`src/rtl/uart_transmitter.sv`:
```
// 8N1 UART transmitter: accepts one byte per valid/ready handshake while idle and
// shifts it out LSB first, each symbol held for CLOCK_FREQ/BAUD_RATE clock cycles.
module uart_transmitter #(
  parameter int unsigned CLOCK_FREQ = 50_000_000,
  parameter int unsigned BAUD_RATE  = 115_200
) (
  input  logic       clk,
  input  logic       rst,
  input  logic [7:0] data_in,
  input  logic       data_in_valid,
  output logic       data_in_ready,
  output logic       serial_out
);

  localparam int unsigned SymbolEdgeTime = CLOCK_FREQ / BAUD_RATE;
  localparam int unsigned CntW = (SymbolEdgeTime < 2) ? 1 : $clog2(SymbolEdgeTime);
  localparam logic [CntW-1:0] CntMax = CntW'(SymbolEdgeTime - 1);

  // A symbol shorter than two clocks cannot be framed by this counter scheme.
  if (SymbolEdgeTime < 2) begin : gen_bad_cfg
    $error("uart_transmitter: CLOCK_FREQ/BAUD_RATE must be at least 2");
  end

  typedef enum logic [1:0] {StIdle, StStart, StData, StStop} state_e;

  state_e          state_q, state_d;
  logic [CntW-1:0] cnt_q, cnt_d;
  logic [2:0]      bit_q, bit_d;
  logic [7:0]      shift_q, shift_d;
  logic            tx_q, tx_d;
  logic            sym_done;

  assign sym_done      = (cnt_q == CntMax);
  assign data_in_ready = (state_q == StIdle);
  assign serial_out    = tx_q;

  // Next-state logic: the line register changes only on symbol boundaries.
  always_comb begin
    state_d = state_q;
    cnt_d   = cnt_q;
    bit_d   = bit_q;
    shift_d = shift_q;
    tx_d    = tx_q;
    unique case (state_q)
      StIdle: begin
        tx_d = 1'b1;
        if (data_in_valid) begin
          state_d = StStart;
          cnt_d   = '0;
          bit_d   = '0;
          shift_d = data_in;
          tx_d    = 1'b0;
        end
      end
      StStart: begin
        if (sym_done) begin
          state_d = StData;
          cnt_d   = '0;
          tx_d    = shift_q[0];
          shift_d = {1'b0, shift_q[7:1]};
        end else begin
          cnt_d = cnt_q + 1'b1;
        end
      end
      StData: begin
        if (sym_done) begin
          cnt_d = '0;
          if (bit_q == 3'd7) begin
            state_d = StStop;
            tx_d    = 1'b1;
          end else begin
            bit_d   = bit_q + 1'b1;
            tx_d    = shift_q[0];
            shift_d = {1'b0, shift_q[7:1]};
          end
        end else begin
          cnt_d = cnt_q + 1'b1;
        end
      end
      StStop: begin
        if (sym_done) begin
          state_d = StIdle;
          cnt_d   = '0;
          bit_d   = '0;
        end else begin
          cnt_d = cnt_q + 1'b1;
        end
      end
      default: begin
        state_d = StIdle;
        tx_d    = 1'b1;
      end
    endcase
  end

  // State registers; reset drives the line idle-high immediately.
  always_ff @(posedge clk or negedge rst) begin
    if (!rst) begin
      state_q <= StIdle;
      cnt_q   <= '0;
      bit_q   <= '0;
      shift_q <= '0;
      tx_q    <= 1'b1;
    end else begin
      state_q <= state_d;
      cnt_q   <= cnt_d;
      bit_q   <= bit_d;
      shift_q <= shift_d;
      tx_q    <= tx_d;
    end
  end

endmodule

```
`config.mk`:
```
export PLATFORM = asap7
export DESIGN_NAME = uart_transmitter
export DESIGN_NICKNAME = d
export VERILOG_FILES = /design/src/rtl/uart_transmitter.sv
export SDC_FILE = /design/constraint.sdc
export NUM_CORES = 1
export LEC_CHECK = 0
export BUFFER_PORTS_ARGS = -buffer_cell BUFx4_ASAP7_75t_R
export CORE_UTILIZATION = 55
export CORNER = TC
export DETAILED_ROUTE_END_ITERATION = 10
export GPL_TIMING_DRIVEN = 0
export PLACE_DENSITY = 0.83
export SYNTH_ARGS = -nofsm -noshare
export SYNTH_HDL_FRONTEND = slang
export SYNTH_SLANG_ARGS = --single-unit
```
`constraint.sdc`:
```
# times in ps, capacitances in fF
create_clock -name clk -period 550 [get_ports clk]
set_clock_uncertainty 20 [all_clocks]
set_input_delay 0 -clock clk [delete_from_list [all_inputs] [get_ports clk]]
set_output_delay 0 -clock clk [all_outputs]
set_load 2 [all_outputs]
```
==> flow_summary.json, run 1 <==
{
  "status": "completed",
  "grt_pass1_wl_um": 689,
  "setup.worst_path.start": "state_q[0]",
  "htree_num_levels": 1,
  "diodes": 0,
  "max_freq_mhz": 3260,
  "layout_common_cells": "BUFx2, DFFASRHQNx1, TIEHIx1, OA21x2, NAND2x1",
  "portBuffers": 11,
  "irDropWorstVdd_mv": 1.11,
  "grt_max_degree": 24,
  "die_y_um": 8.31,
  "ys_ff_latch": 23,
  "worst_slew_pin_slew_ps": 103,
  "busiest_layer": "M3",
  "cts-root-buf": "BUFx2",
  "initial_utilization_pct": 56.4,
  "post_cts_resized": 0,
  "p_leak_nw": 26.6,
  "syn_avg_cell_area_um2": 0.142,
  "ctsHoldBuffers": 19,
  "cts_setup_buffers": 0,
  "rows": 23,
  "cp_slowest_cell": "DFFASRHQNx1",
  "first_pass_iters": 2,
  "ff2ff_path_depth": 8,
  "grt.overflow.total": 0,
  "numCtsBuffers": 3,
  "dpl.hpwl_um": 285,
  "clock_sinks": 23,
  "cp.required_ps": 569,
  "drt_wl_total_um": 410,
  "path_delay_family": "buffers and inverters",
  "m2Wirelength_um": 146,
  "worstPathCellList": "BUFx3 -> INVx1 -> AND2x2 -> AO32x1 -> BUFx6f -> AND4x1 -> BUFx2 -> AO21x2",
  "dr_wl_m4_um": 30,
  "rsz0062_at_grt": "no",
  "core_region_area_um2": 38.9,
  "die_area_um2": 69.1,
  "reg2reg_to": "shift_q[7]",
  "drc_errors": 0,
  "syn_inst": 154,
  "r2r-start": "state_q[0]",
  "routedWlPerCell_um": 1.60,
  "clk_latency_ps": 50,
  "grt_pass1_vias": 1536,
  "cp.arrival_ps": 326,
  "hold_viol": 0,
  "setup_viol": 0,
  "grt_use_total_pct": 7.87,
  "rrSetupSlack_ps": 243,
  "m3WireLength_um": 222,
  "use_m3_pct": 17.6,
  "cp-start-kind": "flop",
  "cp.depth": 8,
  "final_max_slew_viol_count": 0,
  "areaGrowthSynthToFinish_pct": 24.2,
  "synth.distinct_cells": 34,
  "final_nets": 223,
  "crit_type": "flop to flop",
  "cp-end-kind": "flop",
  "clk_pin_slew_ps": 41,
  "m2_usage_pct": 16.5,
  "viasPerCell": 6.39,
  "cp_slowest_stage_delay_ps": 78,
  "synth_warnings": 1,
  "p_per_area_nw_per_um2": 2620,
  "use_m4_pct": 1.59,
  "die_w_um": 8.31,
  "io_pins": 13,
  "via_count": 1642,
  "hold-worst-slack_ps": 1.65,
  "crit_fanout": 10,
  "clk_path_buf_depth": 2,
  "dr.first_iter.drc_count": 35,
  "routabilityCongestion": 0.518,
  "hp-class": "primary input to flop",
  "finalSetupTns_ps": 0,
  "finalCritPeriodShare_pct": 55.8,
  "seq_area_frac_synth_pct": 39.8,
  "layout_commonest_cell": "BUFx2",
  "drive_gt1_share_pct": 41.2,
  "worst-path-buf-inv": 4,
  "slew_headroom_pct": 67.8,
  "syn-cell-area_um2": 21.9,
  "min_from": "data_in[6]",
  "crit_path_end": "shift_q[7]",
  "layout_min_cycle_time_ps": 307,
  "cts_tree": "done",
  "cap_violations": 0,
  "ant_nets": 0
}
[tightest hold or removal path, cell delays in order]
cell,delay [ps]
BUFx2,15
BUFx4,24
NAND2x1,12
OA21x2,18
OA21x2,17
AOI21x1,7
[routing by layer]
| metal | vias to the layer above | part of all wire (%) |
|---|---|---|
| M7 | - | 0 |
| M6 | 0 | 0 |
| M5 | 0 | 2.4 |
| M4 | 14 | 7.3 |
| M3 | 79 | 54 |
| M2 | 919 | 36 |
| M1 | 630 | - |
[cell type report]
cell class,count,area [µm²]
Fill cell,197,11.7
Multi-Input combinational cell,112,11.6
Sequential cell,23,8.72
Timing Repair Buffer,31,2.58
Tap cell,46,1.34
Buffer,8,1.01
Tie cell,23,1.01
Inverter,10,0.539
Clock buffer,4,0.423
[worst min path at each step]
stage                            end  slack (ps)  cells after the start
final                     shift_q[6]           2                      6
after global routing      shift_q[6]         0.5                      6
after CTS                 shift_q[6]         0.7                      6
after detailed placement  shift_q[1]          -8                      1
after global placement    shift_q[6]          -8                      1
after floorplan           serial_out         -47                      0
[cell families (layout without fill, tap and decap cells)]
| kind of cell | after synthesis | after routing | share of synthesized area (%) |
|---|---|---|---|
| AND/OR/NAND/NOR | 58 | 58 | 25.6 |
| XOR/XNOR | 2 | 2 | 1.46 |
| AO/OA/AOI/OAI | 52 | 52 | 25.9 |
| flip-flops | 23 | 23 | 39.8 |
| buffers and inverters | 18 | 53 | 7.05 |
| other | 1 | 23 | 0.199 |
[cells in the mapped netlist]
cell,number,area share [%]
AND2x2,5,2.0
OR5x1,1,0.53
OR3x1,7,2.8
AO21x1,5,2.0
BUFx3,1,0.40
AND3x1,7,2.8
DFFASRHQNx1,23,40
OA21x2,19,8.8
AO221x1,1,0.66
BUFx4f,1,0.53
OA211x2,3,1.6
AND4x2,1,0.53
BUFx2,1,0.33
OR4x1,1,0.47
NOR2x2,2,1.3
XOR2x2,1,0.73
NOR2x1,6,2.4
INVx6,1,0.53
AND4x1,4,1.9
AND5x1,1,0.53
OAI21x1,8,4.3
AND5x2,1,1.3
INVx3,1,0.33
NAND2x1,15,6.0
AOI21x1,12,6.4
INVx1,8,1.6
OR2x2,6,2.4
NAND2x2,1,0.66
TIEHIx1,1,0.20
OA22x2,1,0.66
AO32x1,2,1.1
XNOR2x2,1,0.73
BUFx6f,5,3.3
AO21x2,1,0.47
[metrics by stage]
stage	area (µm²)	power [mW]	worst slack (ps)	cells	util, %
3_5_place_dp	25.4	0.0417	257	233	65.2
6_report	27.2	0.0713	243	257	70.0
5_1_grt	27.2	0.0733	238	257	70.0
2_1_floorplan	22.9	0.0389	271	176	-
3_3_place_gp	25.4	0.0417	259	233	65.2
4_1_cts	27.2	0.0713	246	256	69.8
[sequential cells by signal, indices dropped and copies added, names as in the netlist]
signal      flops
cnt_q           9
shift_q         8
bit_q           3
state_q         2
serial_out      1
[where the power goes]
| part | switching [mW] | internal, mW | total (mW) |
|---|---|---|---|
| clock network | 0.0153 | 0.0133 | 0.0285 |
| registers | 0 | 0.0360 | 0.0360 |
| logic | 0.00348 | 0.00328 | 0.00679 |
Note: power is estimated with default switching activity, not from simulation.
==> run 2, diff against run 1 <==
--- a/config.mk
+++ b/config.mk
@@ -5,6 +5,7 @@
 export SDC_FILE = /design/constraint.sdc
 export NUM_CORES = 1
 export LEC_CHECK = 0
+export ABC_AREA = 1
 export BUFFER_PORTS_ARGS = -buffer_cell BUFx4_ASAP7_75t_R
 export CORE_UTILIZATION = 55
 export CORNER = TC
==> constraint.sdc (replaced) <==
# times in ps, capacitances in fF
create_clock -name clk -period 299 [get_ports clk]
set_clock_uncertainty 20 [all_clocks]
set_input_delay 0 -clock clk [delete_from_list [all_inputs] [get_ports clk]]
set_output_delay 0 -clock clk [all_outputs]
set_load 2 [all_outputs]
==> flow_summary.json, run 2 <==
{
  "switching_power_uw": 32.7,
  "viasPerCell": 5.87,
  "ant_nets": 0,
  "clk_latency_ps": 48,
  "synth-adder-area-share_pct": 0,
  "layout_commonest_cell": "NAND2x1",
  "synth_comb_area_leader": "simple AND/OR/NAND/NOR gates",
  "yosysMostFrequentCell": "NAND2x1",
  "synth_top_flop_cell": "DFFASRHQNx1",
  "dpl.hpwl_um": 285,
  "clk_path_buf_depth": 2,
  "p_per_area_nw_per_um2": 3810,
  "worst_slew_pin_slew_ps": 102,
  "internal-power_uw": 78.0,
  "routedWlPerCell_um": 1.48,
  "finalCritPeriodShare_pct": 95.8,
  "synth_warnings": 1,
  "drt_wl_total_um": 419,
  "seq_area_frac_synth_pct": 38.0,
  "top_register": "cnt_q",
  "m3WireLength_um": 233,
  "dr.first_iter.drc_count": 20,
  "crit_type": "flop to flop",
  "cts_tree": "done",
  "fillers": 194,
  "dr_wl_m4_um": 36,
  "yosys-top-cells-area": "DFFASRHQNx1, NAND2x1, NAND3x1",
  "syn_avg_cell_area_um2": 0.136,
  "netlist.area_leader.share_pct": 38.0,
  "grt_use_total_pct": 7.78,
  "routed.top_layer": "M5",
  "grt_max_degree": 24,
  "slew_headroom_pct": 68.1,
  "cts-root-buf": "BUFx2",
  "clock_sinks": 23,
  "grt.overflow.total": 0,
  "final_nets": 249,
  "fin_total_pwr_uw": 111,
  "irDropWorstVdd_mv": 1.79,
  "portBuffers": 12,
  "synth_top_area_cell": "DFFASRHQNx1",
  "cap_violations": 0,
  "power_frac_comb_pct": 11.7,
  "cp.arrival_ps": 300,
  "p_seq_share_pct": 51.9,
  "synth.distinct_cells": 26,
  "htree_num_levels": 1,
  "rsz0062_at_grt": "no",
  "clk_pin_slew_ps": 37,
  "final_util_pct": 72.9,
  "core_region_area_um2": 39.9,
  "finalSetupTns_ps": 0,
  "yosys-top-cells-count": "NAND2x1, INVx1, DFFASRHQNx1",
  "p_leak_nw": 25.2,
  "die_area_um2": 71.5,
  "die_w_um": 8.46,
  "clkPwrFrac_pct": 36.4,
  "areaGrowthSynthToFinish_pct": 26.8,
  "m2Wirelength_um": 136,
  "cp.required_ps": 313,
  "via_count": 1661,
  "hp-class": "primary input to asynchronous set/reset pin",
  "layout_min_cycle_time_ps": 286,
  "synthXorXnorAreaFrac_pct": 2.10,
  "grt_pass1_vias": 1576,
  "largest_register_ff_count": 9,
  "status": "completed",
  "cp-end-kind": "flop",
  "syn_inst": 169,
  "numCtsBuffers": 3,
  "ff2ff_path_depth": 8,
  "synth_compound_area_share_pct": 19.6,
  "final_max_slew_viol_count": 0,
  "ys_async_sr_fraction_pct": 100,
  "hold_viol": 0,
  "crit_fanout": 10,
  "syn-cell-area_um2": 22.9,
  "first_pass_iters": 2,
  "grt_pass1_wl_um": 680,
  "swShare_pct": 29.5,
  "ys_ff_latch": 23,
  "drive_gt1_share_pct": 30.8,
  "setup_viol": 0,
  "routabilityCongestion": 0.490,
  "max_freq_mhz": 3490,
  "diodes": 0,
  "synth-simple-area-share_pct": 32.2,
  "io_pins": 13,
  "layout_common_cells": "NAND2x1, BUFx2, INVx1, DFFASRHQNx1, TIEHIx1",
  "initial_utilization_pct": 57.5,
  "cp-start-kind": "flop",
  "drc_errors": 0,
  "rows": 23,
  "reg.largest.list": "cnt_q x9, shift_q x8, bit_q x3",
  "die_y_um": 8.46
}
-- run 2: what timing repair did --
action                                  CTS  global route
gates resized for setup                   0             1
hold buffers                             24             0
cloned                                    0             1
hold endpoints to repair                 37             0
pin swaps                                 0             3
endpoints found under the setup margin    1             9
setup buffers                             2             3
-- run 2: kinds of logic (layout without fill, tap and decap cells) --
kind of cell,after synthesis,in the layout
AO/OA/AOI/OAI,40,40
AND/OR/NAND/NOR,70,71
XOR/XNOR,3,3
buffers and inverters,32,77
flip-flops,23,23
other,1,23
-- run 2: power groups by stage --
stage	registers [mW]	logic, mW	clock network, mW
4_1_cts	0.0574	0.0126	0.0409
2_1_floorplan	0.0597	0.00230	0
3_5_place_dp	0.0596	0.00772	0
5_1_grt	0.0574	0.0136	0.0431
3_3_place_gp	0.0596	0.00761	0
6_report	0.0574	0.0129	0.0404
-- run 2: per-layer routing --
metal / up-vias / track usage [%]
M6: 0 / 0
M5: 0 / 2.52
M7: - / 0
M2: 908 / 15.8
M1: 659 / -
M4: 12 / 1.92
M3: 82 / 17.5
-- run 2: worst paths after layout --
| check | startpoint | to | slack [ps] |
|---|---|---|---|
| max reg2reg | state_q[0] | serial_out | 13 |
| min in group clk | data_in_valid | serial_out | 10 |
| min reg2reg | bit_q[2] | bit_q[2] | 42 |
| max | state_q[0] | serial_out | 13 |
| min | rst | shift_q[2] | 8 |
| max in group asynchronous | rst | serial_out | 197 |
-- run 2: per-stage QoR --
stage          hold slack, ps  area (µm²)  std cells  setup WS (ps)
6_report                 7.66        29.1        283           12.7
5_1_grt                  8.30        29.1        283          0.572
4_1_cts                  7.91        28.7        279           2.05
3_5_place_dp            -7.47        26.5        249           4.35
3_3_place_gp            -8.14        26.5        249           6.96
2_1_floorplan           -46.7        23.9        191           23.3
-- run 2: layout make-up --
class | instances | area [µm²] | share of cell area [%]
tie | 23 | 1.01 | 3.46
timing repair buffer | 41 | 3.41 | 11.7
inverter | 28 | 1.27 | 4.36
sequential | 23 | 8.72 | 30.0
tap | 46 | 1.34 | 4.61
multi-input combinational | 114 | 12.5 | 43.1
clock buffer | 4 | 0.292 | 1.00
buffer | 4 | 0.525 | 1.80
-- run 2: worst max-delay path, stage by stage (launching register included) --
cell,delay [ps]
DFFASRHQNx1,68
BUFx6f,27
NOR2x1,28
NOR2x2,34
BUFx3,38
NOR2x1,13
BUFx2,20
AOI21x1,9
OAI21x1,13
==> run 3, diff against run 2 <==
--- a/config.mk
+++ b/config.mk
@@ -12,6 +12,7 @@
 export DETAILED_ROUTE_END_ITERATION = 10
 export GPL_TIMING_DRIVEN = 0
 export PLACE_DENSITY = 0.83
+export SETUP_SLACK_MARGIN = 30.0
 export SYNTH_ARGS = -nofsm -noshare
 export SYNTH_HDL_FRONTEND = slang
 export SYNTH_SLANG_ARGS = --single-unit
==> flow_summary.json, run 3 (synthesis gave the netlist of run 2 again) <==
{
  "rows": 23,
  "crit_type": "flop to flop",
  "grt.overflow.total": 0,
  "max_freq_mhz": 3690,
  "cp.arrival_ps": 282,
  "worstPathCellList": "BUFx6f -> AND2x4 -> INVx3 -> OAI21x1 -> BUFx6f -> NAND2x2 -> OAI21x1 -> NAND2x1",
  "crit_fanout": 7,
  "dpl.hpwl_um": 284,
  "ff2ff_path_depth": 8,
  "die_area_um2": 71.5,
  "layout_commonest_cell": "BUFx2",
  "drive_gt1_share_pct": 42.1,
  "reg.largest.list": "cnt_q x9, shift_q x8, bit_q x3",
  "clk_path_buf_depth": 2,
  "worst-path-buf-inv": 3,
  "rrSetupSlack_ps": 28,
  "dr_wl_m4_um": 44,
  "core_region_area_um2": 39.9,
  "rsz0062_at_grt": "yes",
  "finalSetupTns_ps": 0,
  "cp-end-kind": "flop",
  "largest_register_ff_count": 9,
  "cts_tree": "done",
  "layout_common_cells": "BUFx2, NAND2x1, BUFx3, DFFASRHQNx1, TIEHIx1",
  "drc_errors": 0,
  "clk_latency_ps": 49,
  "initial_utilization_pct": 57.5,
  "p_per_area_nw_per_um2": 3450,
  "cp.required_ps": 311,
  "clk_pin_slew_ps": 39,
  "routedWlPerCell_um": 1.62,
  "htree_num_levels": 1,
  "finalCritPeriodShare_pct": 90.6,
  "worst_slew_pin_slew_ps": 110,
  "first_pass_iters": 4,
  "cts-root-buf": "BUFx2",
  "drt_wl_total_um": 497,
  "final_nets": 273,
  "irDropWorstVdd_mv": 1.83,
  "die_w_um": 8.46,
  "cap_violations": 0,
  "reg2reg_to": "shift_q[0]",
  "numCtsBuffers": 3,
  "cp_slowest_stage_delay_ps": 69,
  "diodes": 0,
  "fillers": 156,
  "grt_pass1_wl_um": 750,
  "r2r-start": "state_q[0]",
  "areaGrowthSynthToFinish_pct": 41.5,
  "routabilityCongestion": 0.483,
  "portBuffers": 12,
  "path_delay_family": "flip-flops",
  "ant_nets": 0,
  "layout_min_cycle_time_ps": 271,
  "viasPerCell": 6.14,
  "cp-start-kind": "flop",
  "m3WireLength_um": 276,
  "dr.first_iter.drc_count": 50,
  "top_register": "cnt_q",
  "hp-class": "primary input to asynchronous set/reset pin",
  "p_leak_nw": 32.4,
  "grt_use_total_pct": 8.36,
  "die_y_um": 8.46,
  "final_max_slew_viol_count": 0,
  "grt_pass1_vias": 1729,
  "grt_max_degree": 24,
  "m2Wirelength_um": 166,
  "via_count": 1885,
  "io_pins": 13,
  "hold_viol": 0,
  "setup_viol": 0,
  "cp_slowest_cell": "DFFASRHQNx1",
  "status": "completed",
  "slew_headroom_pct": 65.5,
  "routed.top_layer": "M5",
  "hold-worst-slack_ps": 6.07,
  "clock_sinks": 23
}
run 3: cell count changes in the layout (fill, tap and decap cells not counted), moves of 3 or more:
cell / change
BUFx3: +19
BUFx6f: +5
INVx1: -4
NAND3x1: -4
NAND3x2: +4
NAND2x1: -3
NAND2x2: +3
run 3: layout make-up:
cell class / count / area [µm²] / share of cell area [%]
multi-input combinational: 114 / 13.3 / 41.1
sequential: 23 / 8.72 / 26.9
timing repair buffer: 65 / 5.80 / 17.9
inverter: 28 / 1.43 / 4.40
tap: 46 / 1.34 / 4.13
tie: 23 / 1.01 / 3.10
buffer: 4 / 0.525 / 1.62
clock buffer: 4 / 0.292 / 0.898
run 3: worst reg2reg max path, stage by stage, from the launching register on:
cell	delay [ps]
DFFASRHQNx1	69
BUFx6f	27
AND2x4	27
INVx3	16
OAI21x1	16
BUFx6f	25
NAND2x2	23
OAI21x1	17
NAND2x1	15
run 3: how the worst max path moves through the flow:
stage / slack, ps / cells past startpoint / endpoint / startpoint
detailed placement: 7 / 7 / shift_q[0] / state_q[1]
global route: 21 / 8 / shift_q[0] / state_q[0]
global placement: 9 / 7 / shift_q[6] / state_q[1]
floorplan: 25 / 8 / shift_q[0] / state_q[0]
CTS: 27 / 8 / shift_q[0] / state_q[0]
finish: 28 / 8 / shift_q[0] / state_q[0]
run 3: stage by stage:
| stage | setup WS, ps | util (%) | power [mW] | std cells | instance area (µm²) |
|---|---|---|---|---|---|
| after floorplan | 25.2 | - | 0.0620 | 191 | 23.9 |
| after global placement | 9.42 | 66.4 | 0.0673 | 249 | 26.5 |
| after detailed placement | 7.37 | 66.4 | 0.0673 | 249 | 26.5 |
| after CTS | 26.7 | 76.0 | 0.113 | 293 | 30.3 |
| after global routing | 21.2 | 81.3 | 0.115 | 307 | 32.5 |
| final | 28.0 | 81.3 | 0.112 | 307 | 32.5 |
run 3: timing repair:
| action | CTS | global route |
|---|---|---|
| hold buffers | 24 | 0 |
| endpoints found under the hold margin | 38 | 0 |
| setup endpoints to repair | 14 | 12 |
| resized for setup | 7 | 12 |
| setup buffers | 15 | 14 |
| cloned | 1 | 0 |
| pin swaps | 4 | 9 |
run 3: metal layers:
metal / global-route usage, % / vias to the layer above
M3: 19.1 / 112
M4: 1.62 / 14
M7: 0 / -
M2: 17.3 / 1055
M5: 2.21 / 0
M1: - / 704
M6: 0 / 0
run 3: power breakdown:
part	total, mW	switching [mW]	internal (mW)
logic	0.0133	0.00620	0.00703
registers	0.0574	0	0.0574
clock network	0.0413	0.0276	0.0137
